[src/rtl/ram_req_ctrl.sv]
`timescale 1ns/1ps
`default_nettype none
// ----------------------------------------------------------------------------
// ram_req_ctrl : in-order request sequencer in front of a single-port RAM.
// Rev 1.0
// ----------------------------------------------------------------------------
module ram_req_ctrl #(
  parameter int WIDTH      = 8,
  parameter int DEPTH      = 32,
  parameter int FIFO_DEPTH = 4,
  localparam int AW        = $clog2(DEPTH),
  localparam int CW        = $clog2(FIFO_DEPTH) + 1
) (
  input  logic             clk,
  input  logic             rst,
  input  logic             req_valid,
  output logic             req_ready,
  input  logic             req_write,
  input  logic [AW-1:0]    req_addr,
  input  logic [WIDTH-1:0] req_wdata,
  output logic             rsp_valid,
  input  logic             rsp_ready,
  output logic [WIDTH-1:0] rsp_rdata,
  output logic             ram_wr_en,
  output logic             ram_rd_en,
  output logic [AW-1:0]    ram_address,
  output logic [WIDTH-1:0] ram_data_in,
  input  logic [WIDTH-1:0] ram_data_out,
  output logic             busy,
  output logic [CW-1:0]    fifo_count
);

  localparam int PW = CW - 1;

  typedef enum logic [1:0] {
    S_IDLE   = 2'd0,
    S_ISSUE  = 2'd1,
    S_RDWAIT = 2'd2,
    S_RESP   = 2'd3
  } state_t;

  state_t state_q, state_d;

  logic             fifo_wr_q   [FIFO_DEPTH];
  logic [AW-1:0]    fifo_addr_q [FIFO_DEPTH];
  logic [WIDTH-1:0] fifo_data_q [FIFO_DEPTH];
  logic [PW-1:0]    wr_ptr_q;
  logic [PW-1:0]    rd_ptr_q;
  logic [CW-1:0]    count_q;

  logic             is_wr_q;
  logic [AW-1:0]    addr_q;
  logic [WIDTH-1:0] wdata_q;
  logic             wr_en_q;
  logic             rd_en_q;
  logic [WIDTH-1:0] rdata_q;

  logic push;
  logic pop;
  logic fifo_empty;

  // No bypass: a full FIFO refuses even when a pop is happening this cycle.
  assign req_ready  = !rst && (count_q != CW'(FIFO_DEPTH));
  assign push       = req_valid && req_ready;
  assign fifo_empty = (count_q == '0);

  // Request buffer; pointers wrap naturally because FIFO_DEPTH is a power of two.
  always_ff @(posedge clk) begin
    if (rst) begin
      wr_ptr_q <= '0;
      rd_ptr_q <= '0;
      count_q  <= '0;
    end else begin
      if (push) begin
        fifo_wr_q[wr_ptr_q]   <= req_write;
        fifo_addr_q[wr_ptr_q] <= req_addr;
        fifo_data_q[wr_ptr_q] <= req_wdata;
        wr_ptr_q              <= wr_ptr_q + PW'(1);
      end
      if (pop) begin
        rd_ptr_q <= rd_ptr_q + PW'(1);
      end
      case ({push, pop})
        2'b10:   count_q <= count_q + CW'(1);
        2'b01:   count_q <= count_q - CW'(1);
        default: count_q <= count_q;
      endcase
    end
  end

  always_ff @(posedge clk) begin
    if (rst) begin
      state_q <= S_IDLE;
    end else begin
      state_q <= state_d;
    end
  end

  always_comb begin
    state_d = state_q;
    pop     = 1'b0;
    case (state_q)
      S_IDLE: begin
        if (!fifo_empty) begin
          pop     = 1'b1;
          state_d = S_ISSUE;
        end
      end
      S_ISSUE: begin
        state_d = is_wr_q ? S_IDLE : S_RDWAIT;
      end
      S_RDWAIT: begin
        state_d = S_RESP;
      end
      S_RESP: begin
        if (rsp_ready) begin
          state_d = S_IDLE;
        end
      end
      default: begin
        state_d = S_IDLE;
      end
    endcase
  end

  // Strobes are set by the pop so they are high exactly for the ISSUE cycle.
  always_ff @(posedge clk) begin
    if (rst) begin
      is_wr_q <= 1'b0;
      addr_q  <= '0;
      wdata_q <= '0;
      wr_en_q <= 1'b0;
      rd_en_q <= 1'b0;
      rdata_q <= '0;
    end else begin
      wr_en_q <= pop && fifo_wr_q[rd_ptr_q];
      rd_en_q <= pop && !fifo_wr_q[rd_ptr_q];
      if (pop) begin
        is_wr_q <= fifo_wr_q[rd_ptr_q];
        addr_q  <= fifo_addr_q[rd_ptr_q];
        wdata_q <= fifo_data_q[rd_ptr_q];
      end
      if (state_q == S_RDWAIT) begin
        rdata_q <= ram_data_out;
      end
    end
  end

  assign ram_wr_en   = wr_en_q;
  assign ram_rd_en   = rd_en_q;
  assign ram_address = addr_q;
  assign ram_data_in = wdata_q;
  assign rsp_valid   = (state_q == S_RESP);
  assign rsp_rdata   = rdata_q;
  assign busy        = !fifo_empty || (state_q != S_IDLE);
  assign fifo_count  = count_q;

endmodule
`default_nettype wire

[config.mk]
export PLATFORM = ihp-sg13g2
export DESIGN_NAME = ram_req_ctrl
export DESIGN_NICKNAME = d
export VERILOG_FILES = /design/src/rtl/ram_req_ctrl.sv
export SDC_FILE = /design/constraint.sdc
export NUM_CORES = 1
export LEC_CHECK = 0
export BUFFER_PORTS_ARGS = -buffer_cell sg13g2_buf_2
export CORE_ASPECT_RATIO = 0.8
export CORE_MARGIN = 20
export CORE_UTILIZATION = 30
export DETAILED_ROUTE_END_ITERATION = 8
export GPL_TIMING_DRIVEN = 0
export SLEW_MARGIN = 20
export SYNTH_ARGS = -nofsm -noshare
export SYNTH_HDL_FRONTEND = slang
export SYNTH_SLANG_ARGS = --single-unit
export TNS_END_PERCENT = 100
[constraint.sdc]
create_clock -name clk -period 1.4 [get_ports clk]
set_input_delay 0.07 -clock clk [delete_from_list [all_inputs] [get_ports clk]]
set_output_delay 0.07 -clock clk [all_outputs]
set_load 0.005 [all_outputs]
==> Yosys cells after proc, flatten, opt, wreduce, memory -nomap -nowiden <==
Memories as Yosys holds them, arrays and structs flattened. A register that Yosys moved wholly into a read port is not among the register bits.
Index checks and enable logic that the tools add are counted.
{ "word_totals": {"reg_bits": 20, "memories": 3, "mem_bits_rw": 56, "in_bits": 26, "output_inout_bits": 29, "wordCells": 48} }
{ "memory_table": {"columns": ["name", "depth", "word_bits", "read_ports", "rd_clocked_by_memory_dff", "wr", "line_no", "rtl"], "rows": [
  ["fifo_data_q", 4, 8, 1, 1, 1, "46", "logic [WIDTH-1:0] fifo_data_q [FIFO_DEPTH];"],
  ["fifo_addr_q", 4, 5, 1, 1, 1, "45", "logic [AW-1:0] fifo_addr_q [FIFO_DEPTH];"],
  ["fifo_wr_q", 4, 1, 1, 1, 1, "44", "logic fifo_wr_q [FIFO_DEPTH];"]
]} }
{ "classes": {"n_mux": 12, "n_addsub": 4, "n_reduce_logical": 13, "n_eq_ne": 8} }
{ "op_table": {"columns": ["cell", "n"], "rows": [
  ["$mux 2", 5],
  ["$pmux 2 s4", 1],
  ["$eq 2x2->1 const B", 3],
  ["$pmux 3 s2", 1],
  ["$mux 1", 5],
  ["$add 2x1->2 const B", 2],
  ["$eq 2x1->1 const B", 2],
  ["$logic_and 1x1->1", 4],
  ["$reduce_bool 2->1", 2],
  ["$add 3x1->3 const B", 1],
  ["$logic_not 1->1", 3],
  ["$logic_not 3->1", 1],
  ["$ne 3x3->1 const B", 1],
  ["$sub 3x1->3 const B", 1],
  ["$logic_not 2->1", 1],
  ["$ne 2x1->1 const B", 1],
  ["$ne 2x2->1 const B", 1],
  ["$reduce_and 2->1", 1],
  ["$logic_or 1x1->1", 1]
]} }

==> Depth between registers and ports, before layout <==
Gate-level depths: netlist (run 1).
{ "depth": {"ltp_word": 6, "mapped_depth": 6} }

==> Least setup slack after synthesis (run 1) <==
OpenSTA, ideal clock, no wires.
{ "synth_path": {"kind": "register to register", "startpoint": "register count_q[0] (netlist: fifo_count[0])", "endpoint": "memory fifo_addr_q[2][4] (netlist bit)", "path_slack_ps": 353, "path_stages_with_launch": 7, "arrival_ps": 925, "cell_sequence": "dfrbpq_1 > nor2_2 > a21oi_2 > and4_1 > buf_8 > buf_16 > mux2_1"} }
{ "synth_via": {"elab_chain_len": 6} }
{ "synth_lines": {"columns": ["element", "line_no", "rtl"], "rows": [
  ["start: declaration", "49", "logic [CW-1:0] count_q;"],
  ["start signal: assignment", "84", "2'b10: count_q <= count_q + CW'(1);"],
  ["start signal: assignment", "85", "2'b01: count_q <= count_q - CW'(1);"],
  ["start signal: assignment", "86", "default: count_q <= count_q;"],
  ["$ne 3x3->1", "63", "assign req_ready = !rst && (count_q != CW'(FIFO_DEPTH));"],
  ["$logic_and 1x1->1", "63", null],
  ["net req_ready", "17", "output logic req_ready,"],
  ["$logic_and 1x1->1", "64", "assign push = req_valid && req_ready;"],
  ["$mux 1", "74", "if (push) begin"],
  ["$mux 1", "69", "if (rst) begin"],
  ["$mux 1 (implied by the code)", "76", "fifo_addr_q[wr_ptr_q] <= req_addr;"],
  ["end: declaration", "45", null]
]} }
The timed path passes the listed nets, and every way through them passes these cells.

==> Worst setup path in the final report (run 1) <==
{ "layout_path": {"startpoint": "register count_q[0] (netlist: fifo_count[0])", "endpoint": "memory fifo_addr_q[1][2] (netlist bit)"} }
{ "layout_via": {"elab_chain_len": 6} }
{ "layout_lines": {"columns": ["element", "line_no"], "rows": [
  ["$ne 3x3->1", "63"],
  ["$logic_and 1x1->1", "63"],
  ["$logic_and 1x1->1", "64"],
  ["$mux 1", "74"],
  ["$mux 1", "69"],
  ["$mux 1 (implied by the code)", "76"]
]} }
Every way passes these cells.

==> flow_summary.ini, run 1 <==
[clock_network]
clk_path_buf_depth = 2
cts_tree = built
cts_inserted_buffers = 17
insertion_delay_ns = 0.30
clk_pin_slew_ns = 0.03
htreeDepth = 4
cts.sinks = 91
root_buffer = buf_8

[logic_synthesis]
ys_warn_count = 1
ys.flop_type = dfrbpq_1
yosys.area.top_type = dfrbpq_1
ys_ff_latch = 91
synth_cell_types = 31
synth_cells = 294
avgSynthCellArea_um2 = 25.3
synth_area_leaders = dfrbpq_1, mux2_1, mux4_1, nand2_1, a21o_1
synth_area_um2 = 7440
synthTopCellsByCount = dfrbpq_1, mux2_1, nand2_1
yosysSeqAreaShare_pct = 59.9
yosys.area.top_type_share_pct = 59.9
synth_most_common_cell = dfrbpq_1

[route]
drt-total-wl_um = 13300
ant_nets = 0
num_vias = 2645
drt_iter0_drc = 86
avgRoutedWirePerCell_um = 26.4
first_pass_iters = 4
drc = 0
route.metal4.wl_um = 114
vias_per_cell = 5.25
wl_metal2_um = 7200
dr_wl_metal3_um = 5980

[worst_hold_path]
worstHoldPathCells = 4
hold_end = state_q[1]$_SDFFE_PP0P_
hold_path_class = primary input to flip-flop
hold_start = rsp_ready

[placement]
dp.cells = 452
portBuffers = 54
place.gp.congestion = 0.499
dpl.hpwl_um = 9960
post-place-ws_ns = -0.172

[sta]
drv_fanout = 1
period_needed_ns = 1.30
worst_pin_slew_ns = 0.320
setup_viol = 0
fin_ws_ns = 0.0961
drv_slew = 0
fmax_mhz = 767
timing_hold_violations_final = 0
min_period_over_period_pct = 93.1
clock_skew_ns = 0.0142
relSlewSlack_pct = 87.2

[layout]
multi_input_area_um2 = 2630
syn2layout_area_growth_pct = 33.1
antenna_cells = 0
drive_gt1_share_pct = 20.2
regArea_um2 = 4460
final_util_pct = 41.5
fillCellCount = 1382
final_cells = 504
nets = 527

[grt]
grt_max_degree = 17
grt_pass1_vias = 2981
overflow = 0
grt_usage_pct = 4.76
antenna_found_initial = 0
grt_first_pass_wirelength_um = 20900

[die]
num_tap_cells = 0
io_pins = 55
fp.dieH_um = 181
rows = 36
dieArea_um2 = 39100
die_width_um = 216
core_um2 = 23900
initial_utilization_pct = 31.1

[critical_path]
reg2reg_depth = 8
critPathCaptureType = flip-flop
ff2ff_setup_slack_ns = 0.1
r2r-end = fifo_addr_q[1][2]$_DFFE_PP_
required_ns = 1.57
crit_path_max_fanout = 8
arrival_ns = 1.47
startpoint_type = flip-flop
crit_type = flip-flop to flip-flop
reg2reg_from = fifo_count[0]$_SDFFE_PP0P_

[run]
drv_cap = 0

[status]
failed_checks = fanout limit
outcome = finished with violations

[power]
total_power_w = 0.00849
p_leak_nw = 954
worst_ir_drop_vdd_uv = 9650
power.density_nw_per_um2 = 857
[metrics by stage]
stage | hold WS (ns) | setup TNS [ns] | instance area, um2
floorplan | 0.167 | 0 | 8100
global placement | 0.240 | 0 | 8590
detailed placement | 0.244 | -3.40 | 8690
CTS | 0.0138 | 0 | 9850
global route | 0.0243 | -0.0109 | 9910
finish | 0.0249 | 0 | 9910
[layout by cell type, fill, tap and decap left out, drive strengths merged]
cell type,n
and4,2
nor3,4
a21oi,14
nand2,26
nor2,11
mux2,57
o21ai,4
tiehi,91
nand4,1
buf,109
nor2b,4
and2,16
mux4,14
dfrbpq,91
xnor2,3
nand3,1
nand3b,1
inv,11
dlygate4sd3,22
a21o,14
a221oi,2
or2,3
nand2b,3
[logic make-up (layout without fill, tap and decap cells)]
kind of cell	Yosys count	count (layout)	synth area share (%)
AOI/OAI and AO/OA	34	34	5.12
xor gates and xnor gates	3	3	0.585
buffers and inverters	22	142	4.75
DFF	91	91	59.9
muxes	71	71	21.1
other	1	91	0.0975
and+or+nand+nor	72	72	8.51
[worst max path at each step]
stage                               startpoint                     endpoint  cells after the start
floorplan           fifo_count[0]$_SDFFE_PP0P_  fifo_addr_q[2][4]$_DFFE_PP_                      6
global placement    fifo_count[2]$_SDFFE_PP0P_  ram_address[0]$_SDFFE_PP0P_                      5
detailed placement  fifo_count[1]$_SDFFE_PP0P_  fifo_data_q[0][4]$_DFFE_PP_                      8
CTS                 fifo_count[2]$_SDFFE_PP0P_  ram_data_in[1]$_SDFFE_PP0P_                      7
global route        fifo_count[0]$_SDFFE_PP0P_  fifo_addr_q[1][2]$_DFFE_PP_                      8
finish              fifo_count[0]$_SDFFE_PP0P_  fifo_addr_q[1][2]$_DFFE_PP_                      8
[cell type report]
class	count	area share (%)
multi-input cells	180	26.5
repair buffers	98	10.5
clock inverters	5	0.275
clock buffers	17	7.56
flip-flops and latches	91	45.0
inverters	6	0.330
tie cells	91	6.66
plain buffers	16	3.24
[critical path, cell delays in order (launching register included)]
cell and delay (ns):
dfrbpq_1 0.19, buf_2 0.13, nor2_2 0.07, a21oi_2 0.12, and2_1 0.13, buf_8 0.09, buf_8 0.08, buf_2 0.18
mux2_1 0.20
[state kept, by name, indices dropped and copies added, names as in the netlist, named ones only]
| signal | flops |
|---|---|
| fifo_addr_q | 20 |
| fifo_data_q | 32 |
| is_wr_q | 1 |
| rsp_rdata | 8 |
| wr_ptr_q | 2 |
| ram_data_in | 8 |
| fifo_wr_q | 4 |
| ram_rd_en | 1 |
| ram_wr_en | 1 |
| fifo_count | 3 |
| ram_address | 5 |
| rd_ptr_q | 2 |
| state_q | 2 |
[per-layer routing]
layer | share of wire (%) | track usage [%] | vias up
Metal1 | - | - | 1446
Metal2 | 54 | 11.6 | 1179
Metal3 | 45 | 7.86 | 20
Metal4 | 0.86 | 0 | 0
Metal5 | 0 | 0 | -
[what timing repair did]
item                                    4_1_cts  5_1_grt
endpoints found under the setup margin       40       32
gates cloned                                  0        0
pin swaps                                     1        3
resized for setup                             7        4
hold buffers                                 22        0
setup buffers                                 1        7
endpoints found under the hold margin        64        0
[where the power goes]
| group | switching [W] | total, W | internal (W) |
|---|---|---|---|
| combinational | 0.000552 | 0.00143 | 0.000882 |
| sequential | 0.000203 | 0.00454 | 0.00433 |
| clock | 0.000802 | 0.00252 | 0.00172 |
(Power assumes the default switching activity.)
==> run 2, diff against run 1 <==
--- a/config.mk
+++ b/config.mk
@@ -7,7 +7,6 @@
 export LEC_CHECK = 0
 export BUFFER_PORTS_ARGS = -buffer_cell sg13g2_buf_2
 export CORE_ASPECT_RATIO = 0.8
-export CORE_MARGIN = 20
 export CORE_UTILIZATION = 30
 export DETAILED_ROUTE_END_ITERATION = 8
 export GPL_TIMING_DRIVEN = 0
==> flow_summary.ini, run 2 (synthesized netlist as in run 1, its figures left out) <==
[placement]
dpl.hpwl_um = 9880
place.gp.congestion = 0.456
portBuffers = 54
dp.cells = 452
post-place-ws_ns = -0.191

[status]
outcome = finished with violations
failed_checks = fanout limit

[grt]
grt_first_pass_wirelength_um = 20700
antenna_found_initial = 0
grt_usage_pct = 5.08
grt_max_degree = 17
overflow = 0
grt_pass1_vias = 2987

[layout]
antenna_cells = 0
largest_reg_flops = 32
final_cells = 501
final_util_pct = 41.5
regArea_um2 = 4460
regMostFlops = fifo_data_q
syn2layout_area_growth_pct = 33.1
layout_common_cells = dfrbpq_1, tiehi, buf_2
reg_top3 = fifo_data_q x32, fifo_addr_q x20
multi_input_area_um2 = 2630
drive_gt1_share_pct = 20.8
nets = 524
fillCellCount = 1400

[critical_path]
critPathCaptureType = flip-flop
critPathBufInv = 4
crit_path_max_fanout = 8
crit_type = flip-flop to flip-flop
required_ns = 1.57
cp_slowest_cell = and4_1
path_delay_family = buffers and inverters
ff2ff_setup_slack_ns = 0.09
path_cells = buf_2 > nor2_2 > a21oi_2 > and4_1 > buf_8 > buf_16 > buf_4 > mux2_1
reg2reg_from = fifo_count[1]$_SDFFE_PP0P_
startpoint_type = flip-flop
startpoint = fifo_count[1]$_SDFFE_PP0P_
arrival_ns = 1.48
max_stage_delay_ns = 0.21

[route]
wl_metal2_um = 7460
vias_per_cell = 5.40
ant_nets = 0
avgRoutedWirePerCell_um = 26.5
dr_wl_metal3_um = 5670
num_vias = 2706
route.metal4.wl_um = 150
drt_iter0_drc = 145
drc = 0
drt-total-wl_um = 13300
first_pass_iters = 4

[power]
p_leak_nw = 951
worst_ir_drop_vdd_uv = 11500
power.density_nw_per_um2 = 859

[sta]
fin_ws_ns = 0.0907
fmax_mhz = 764
setup_tns_ns = 0
period_needed_ns = 1.31
worst_pin_slew_ns = 0.373
drv_fanout = 1
setup_viol = 0
drv_slew = 0
relSlewSlack_pct = 85.1
min_period_over_period_pct = 93.5
rsz0062_at_grt = false
timing_hold_violations_final = 0
clock_skew_ns = 0.00551

[clock_network]
cts_tree = built
root_buffer = buf_8
cts_inserted_buffers = 17
htreeDepth = 4
cts.sinks = 91
clk_pin_slew_ns = 0.03
clk_path_buf_depth = 2
insertion_delay_ns = 0.30

[die]
dieArea_um2 = 37100
core_um2 = 23900
fp.dieH_um = 176
num_tap_cells = 0
io_pins = 55
rows = 36
initial_utilization_pct = 31.1
die_width_um = 211

[worst_hold_path]
hold_path_class = primary input to flip-flop
hold_start = rsp_ready

[run]
drv_cap = 0
-- run 2: worst reg2reg max path: stages (launching register included) --
cell and delay (ns):
dfrbpq_1 0.19, buf_2 0.13, nor2_2 0.06, a21oi_2 0.12, and4_1 0.21, buf_8 0.11, buf_16 0.08, buf_4 0.13
mux2_1 0.18
-- run 2: per-layer routing --
metal | part of all wire [%] | up-vias | global-route usage (%)
Metal3 | 43 | 43 | 7.87
Metal4 | 1.1 | 0 | 0.0481
Metal2 | 56 | 1218 | 13.0
Metal5 | 0 | - | 0
Metal1 | - | 1445 | -
-- run 2: final timing paths --
path	to	cells after the start
worst max-delay path	fifo_wr_q[0]$_DFFE_PP_	8
worst min-delay path	state_q[0]$_SDFFE_PP0P_	4
worst max register to register	fifo_wr_q[0]$_DFFE_PP_	8
worst min register to register	rsp_rdata[2]$_SDFFE_PP0P_	2
-- run 2: power by group --
group          internal (W)  total [W]  switching [W]
sequential          0.00433    0.00454       0.000205
clock               0.00172    0.00252       0.000801
combinational      0.000896    0.00146       0.000564
total               0.00695    0.00852        0.00157
-- run 2: repair_timing --
| action | in CTS | in global routing |
|---|---|---|
| hold buffers | 22 | 0 |
| setup buffers | 0 | 5 |
| endpoints found under the hold margin | 64 | 0 |
| pin swaps | 1 | 2 |
| endpoints found under the setup margin | 41 | 27 |
| resized for setup | 7 | 5 |
-- run 2: area by class of cell --
| cell class | count | area share [%] |
|---|---|---|
| sequential | 91 | 45.0 |
| multi-input combinational | 180 | 26.5 |
| timing repair buffer | 95 | 10.5 |
| clock buffer | 17 | 7.56 |
| tie | 91 | 6.66 |
| buffer | 16 | 3.24 |
| inverter | 6 | 0.329 |
| clock inverter | 5 | 0.275 |
-- run 2: metrics by stage --
step | hold slack (ns) | power (W) | area, um2
2_1_floorplan | 0.167 | 0.00551 | 8100
3_3_place_gp | 0.242 | 0.00587 | 8590
3_5_place_dp | 0.248 | 0.00596 | 8690
4_1_cts | 0.0187 | 0.00853 | 9840
5_1_grt | 0.0241 | 0.00885 | 9910
6_report | 0.0370 | 0.00852 | 9910
==> run 3, diff against run 2 <==
--- a/config.mk
+++ b/config.mk
@@ -7,6 +7,7 @@
 export LEC_CHECK = 0
 export BUFFER_PORTS_ARGS = -buffer_cell sg13g2_buf_2
 export CORE_ASPECT_RATIO = 0.8
+export CORE_MARGIN = 20
 export CORE_UTILIZATION = 30
 export DETAILED_ROUTE_END_ITERATION = 8
 export GPL_TIMING_DRIVEN = 0
==> constraint.sdc (replaced) <==
create_clock -name clk -period 1.4 [get_ports clk]
set_input_delay 0.28 -clock clk [delete_from_list [all_inputs] [get_ports clk]]
set_output_delay 0.28 -clock clk [all_outputs]
set_load 0.005 [all_outputs]
==> flow_summary.ini, run 3 (synthesized netlist as in run 1, its figures left out) <==
[route]
wl_metal2_um = 6990
drc = 0
num_vias = 2554
dr_wl_metal3_um = 5960
drt-total-wl_um = 13000
route.metal4.wl_um = 89
top_layer = Metal4
ant_nets = 0
drt_iter0_drc = 83
avgRoutedWirePerCell_um = 27.0
vias_per_cell = 5.30
first_pass_iters = 4

[die]
dieArea_um2 = 39100
num_tap_cells = 0
die_width_um = 216
rows = 36
fp.dieH_um = 181
io_pins = 55
core_um2 = 23900
initial_utilization_pct = 31.1

[placement]
dpl.hpwl_um = 9960
place.gp.congestion = 0.499
portBuffers = 54
post-place-ws_ns = -0.286
place_area_um2 = 8690
dp.cells = 452

[run]
drv_cap = 0

[layout]
final_area_um2 = 9550
drive_gt1_share_pct = 21.2
syn2layout_area_growth_pct = 28.3
nets = 505
layout_common_cells = dfrbpq_1, tiehi, buf_2
reg_top3 = fifo_data_q x32, fifo_addr_q x20
largest_reg_flops = 32
regMostFlops = fifo_data_q
antenna_cells = 0
final_cells = 482

[grt]
overflow = 0
grt_usage_pct = 4.68
grt_pass1_vias = 2889
antenna_found_initial = 0
grt_max_degree = 17
grt_first_pass_wirelength_um = 20400

[clock_network]
cts.hold.buffers_added = 0
clk_pin_slew_ns = 0.03
clk_path_buf_depth = 2
htreeDepth = 4
cts_tree = built
insertion_delay_ns = 0.30
root_buffer = buf_8
cts.sinks = 91
cts_inserted_buffers = 17

[power]
p_leak_nw = 969
p_comb_share_pct = 16.5
p_clk_share_pct = 29.9
power.density_nw_per_um2 = 885
worst_ir_drop_vdd_uv = 9650
p_sw_share_pct = 18.3
p_int_w = 0.00690
p_sw_w = 0.00155
total_power_w = 0.00845
pwr-share-seq_pct = 53.7

[sta]
drv_fanout = 1
min_period_over_period_pct = 93.2
fmax_mhz = 766
fin_ws_ns = 0.0945
drv_slew = 0
timing_hold_violations_final = 0
period_needed_ns = 1.31
setup_viol = 0
setup_tns_ns = 0
relSlewSlack_pct = 88.1
clock_skew_ns = 0.0136
worst_pin_slew_ns = 0.298

[critical_path]
critPathBufInv = 4
critPathCaptureType = flip-flop
cp_slowest_cell = mux2_1
crit_path_max_fanout = 8
crit_type = flip-flop to flip-flop
max_stage_delay_ns = 0.20
required_ns = 1.57
ff2ff_setup_slack_ns = 0.09
arrival_ns = 1.48
path_delay_family = buffers and inverters
startpoint_type = flip-flop
path_cells = buf_2 > nor2_2 > a21oi_2 > and2_1 > buf_8 > buf_8 > buf_2 > mux2_1

[status]
outcome = finished with violations
failed_checks = fanout limit

[worst_hold_path]
hold_path_class = primary input to flip-flop
## run 3: per-stage QoR
stage	utilization (%)	hold slack, ns
after detailed placement	36.3	0.288
after global placement	35.9	0.285
after global routing	40.0	0.157
final	40.0	0.157
after floorplan	-	0.285
after CTS	39.7	0.139
## run 3: metal layers
layer	vias to the layer above	global-route usage (%)
Metal3	18	7.82
Metal4	0	0
Metal1	1402	-
Metal5	-	0
Metal2	1134	11.3
## run 3: what timing repair did
action,in CTS,in global routing
pin swaps,1,3
setup endpoints to repair,40,33
resized for setup,7,4
setup buffers,1,7
## run 3: area by class of cell
type,count,area [um2]
Clock buffer,17,749
Buffer,16,321
Sequential cell,91,4460
Clock inverter,5,27.2
Inverter,6,32.7
Timing Repair Buffer,76,677
Fill cell,1406,14400
Tie cell,91,660
Multi-Input combinational cell,180,2630
## run 3: worst register-to-register path, stage delays in order, from the launching register on
cell	delay, ns
dfrbpq_1	0.19
buf_2	0.13
nor2_2	0.07
a21oi_2	0.12
and2_1	0.13
buf_8	0.09
buf_8	0.08
buf_2	0.18
mux2_1	0.20
## run 3: path summary, 6_finish.rpt
kind	startpoint	cells past startpoint	to
worst max-delay path	fifo_count[0]$_SDFFE_PP0P_	8	fifo_addr_q[1][2]$_DFFE_PP_
worst min-delay path	ram_data_out[6]	3	rsp_rdata[6]$_SDFFE_PP0P_
worst max register to register	fifo_count[0]$_SDFFE_PP0P_	8	fifo_addr_q[1][2]$_DFFE_PP_
worst min register to register	rsp_rdata[7]$_SDFFE_PP0P_	2	rsp_rdata[7]$_SDFFE_PP0P_
## run 3: power by group through the flow
stage | sequential [W] | combinational (W) | clock [W]
global placement | 0.00456 | 0.00131 | 0
global route | 0.00458 | 0.00152 | 0.00266
CTS | 0.00454 | 0.00139 | 0.00257
finish | 0.00453 | 0.00139 | 0.00252
floorplan | 0.00452 | 0.000994 | 0
detailed placement | 0.00457 | 0.00137 | 0
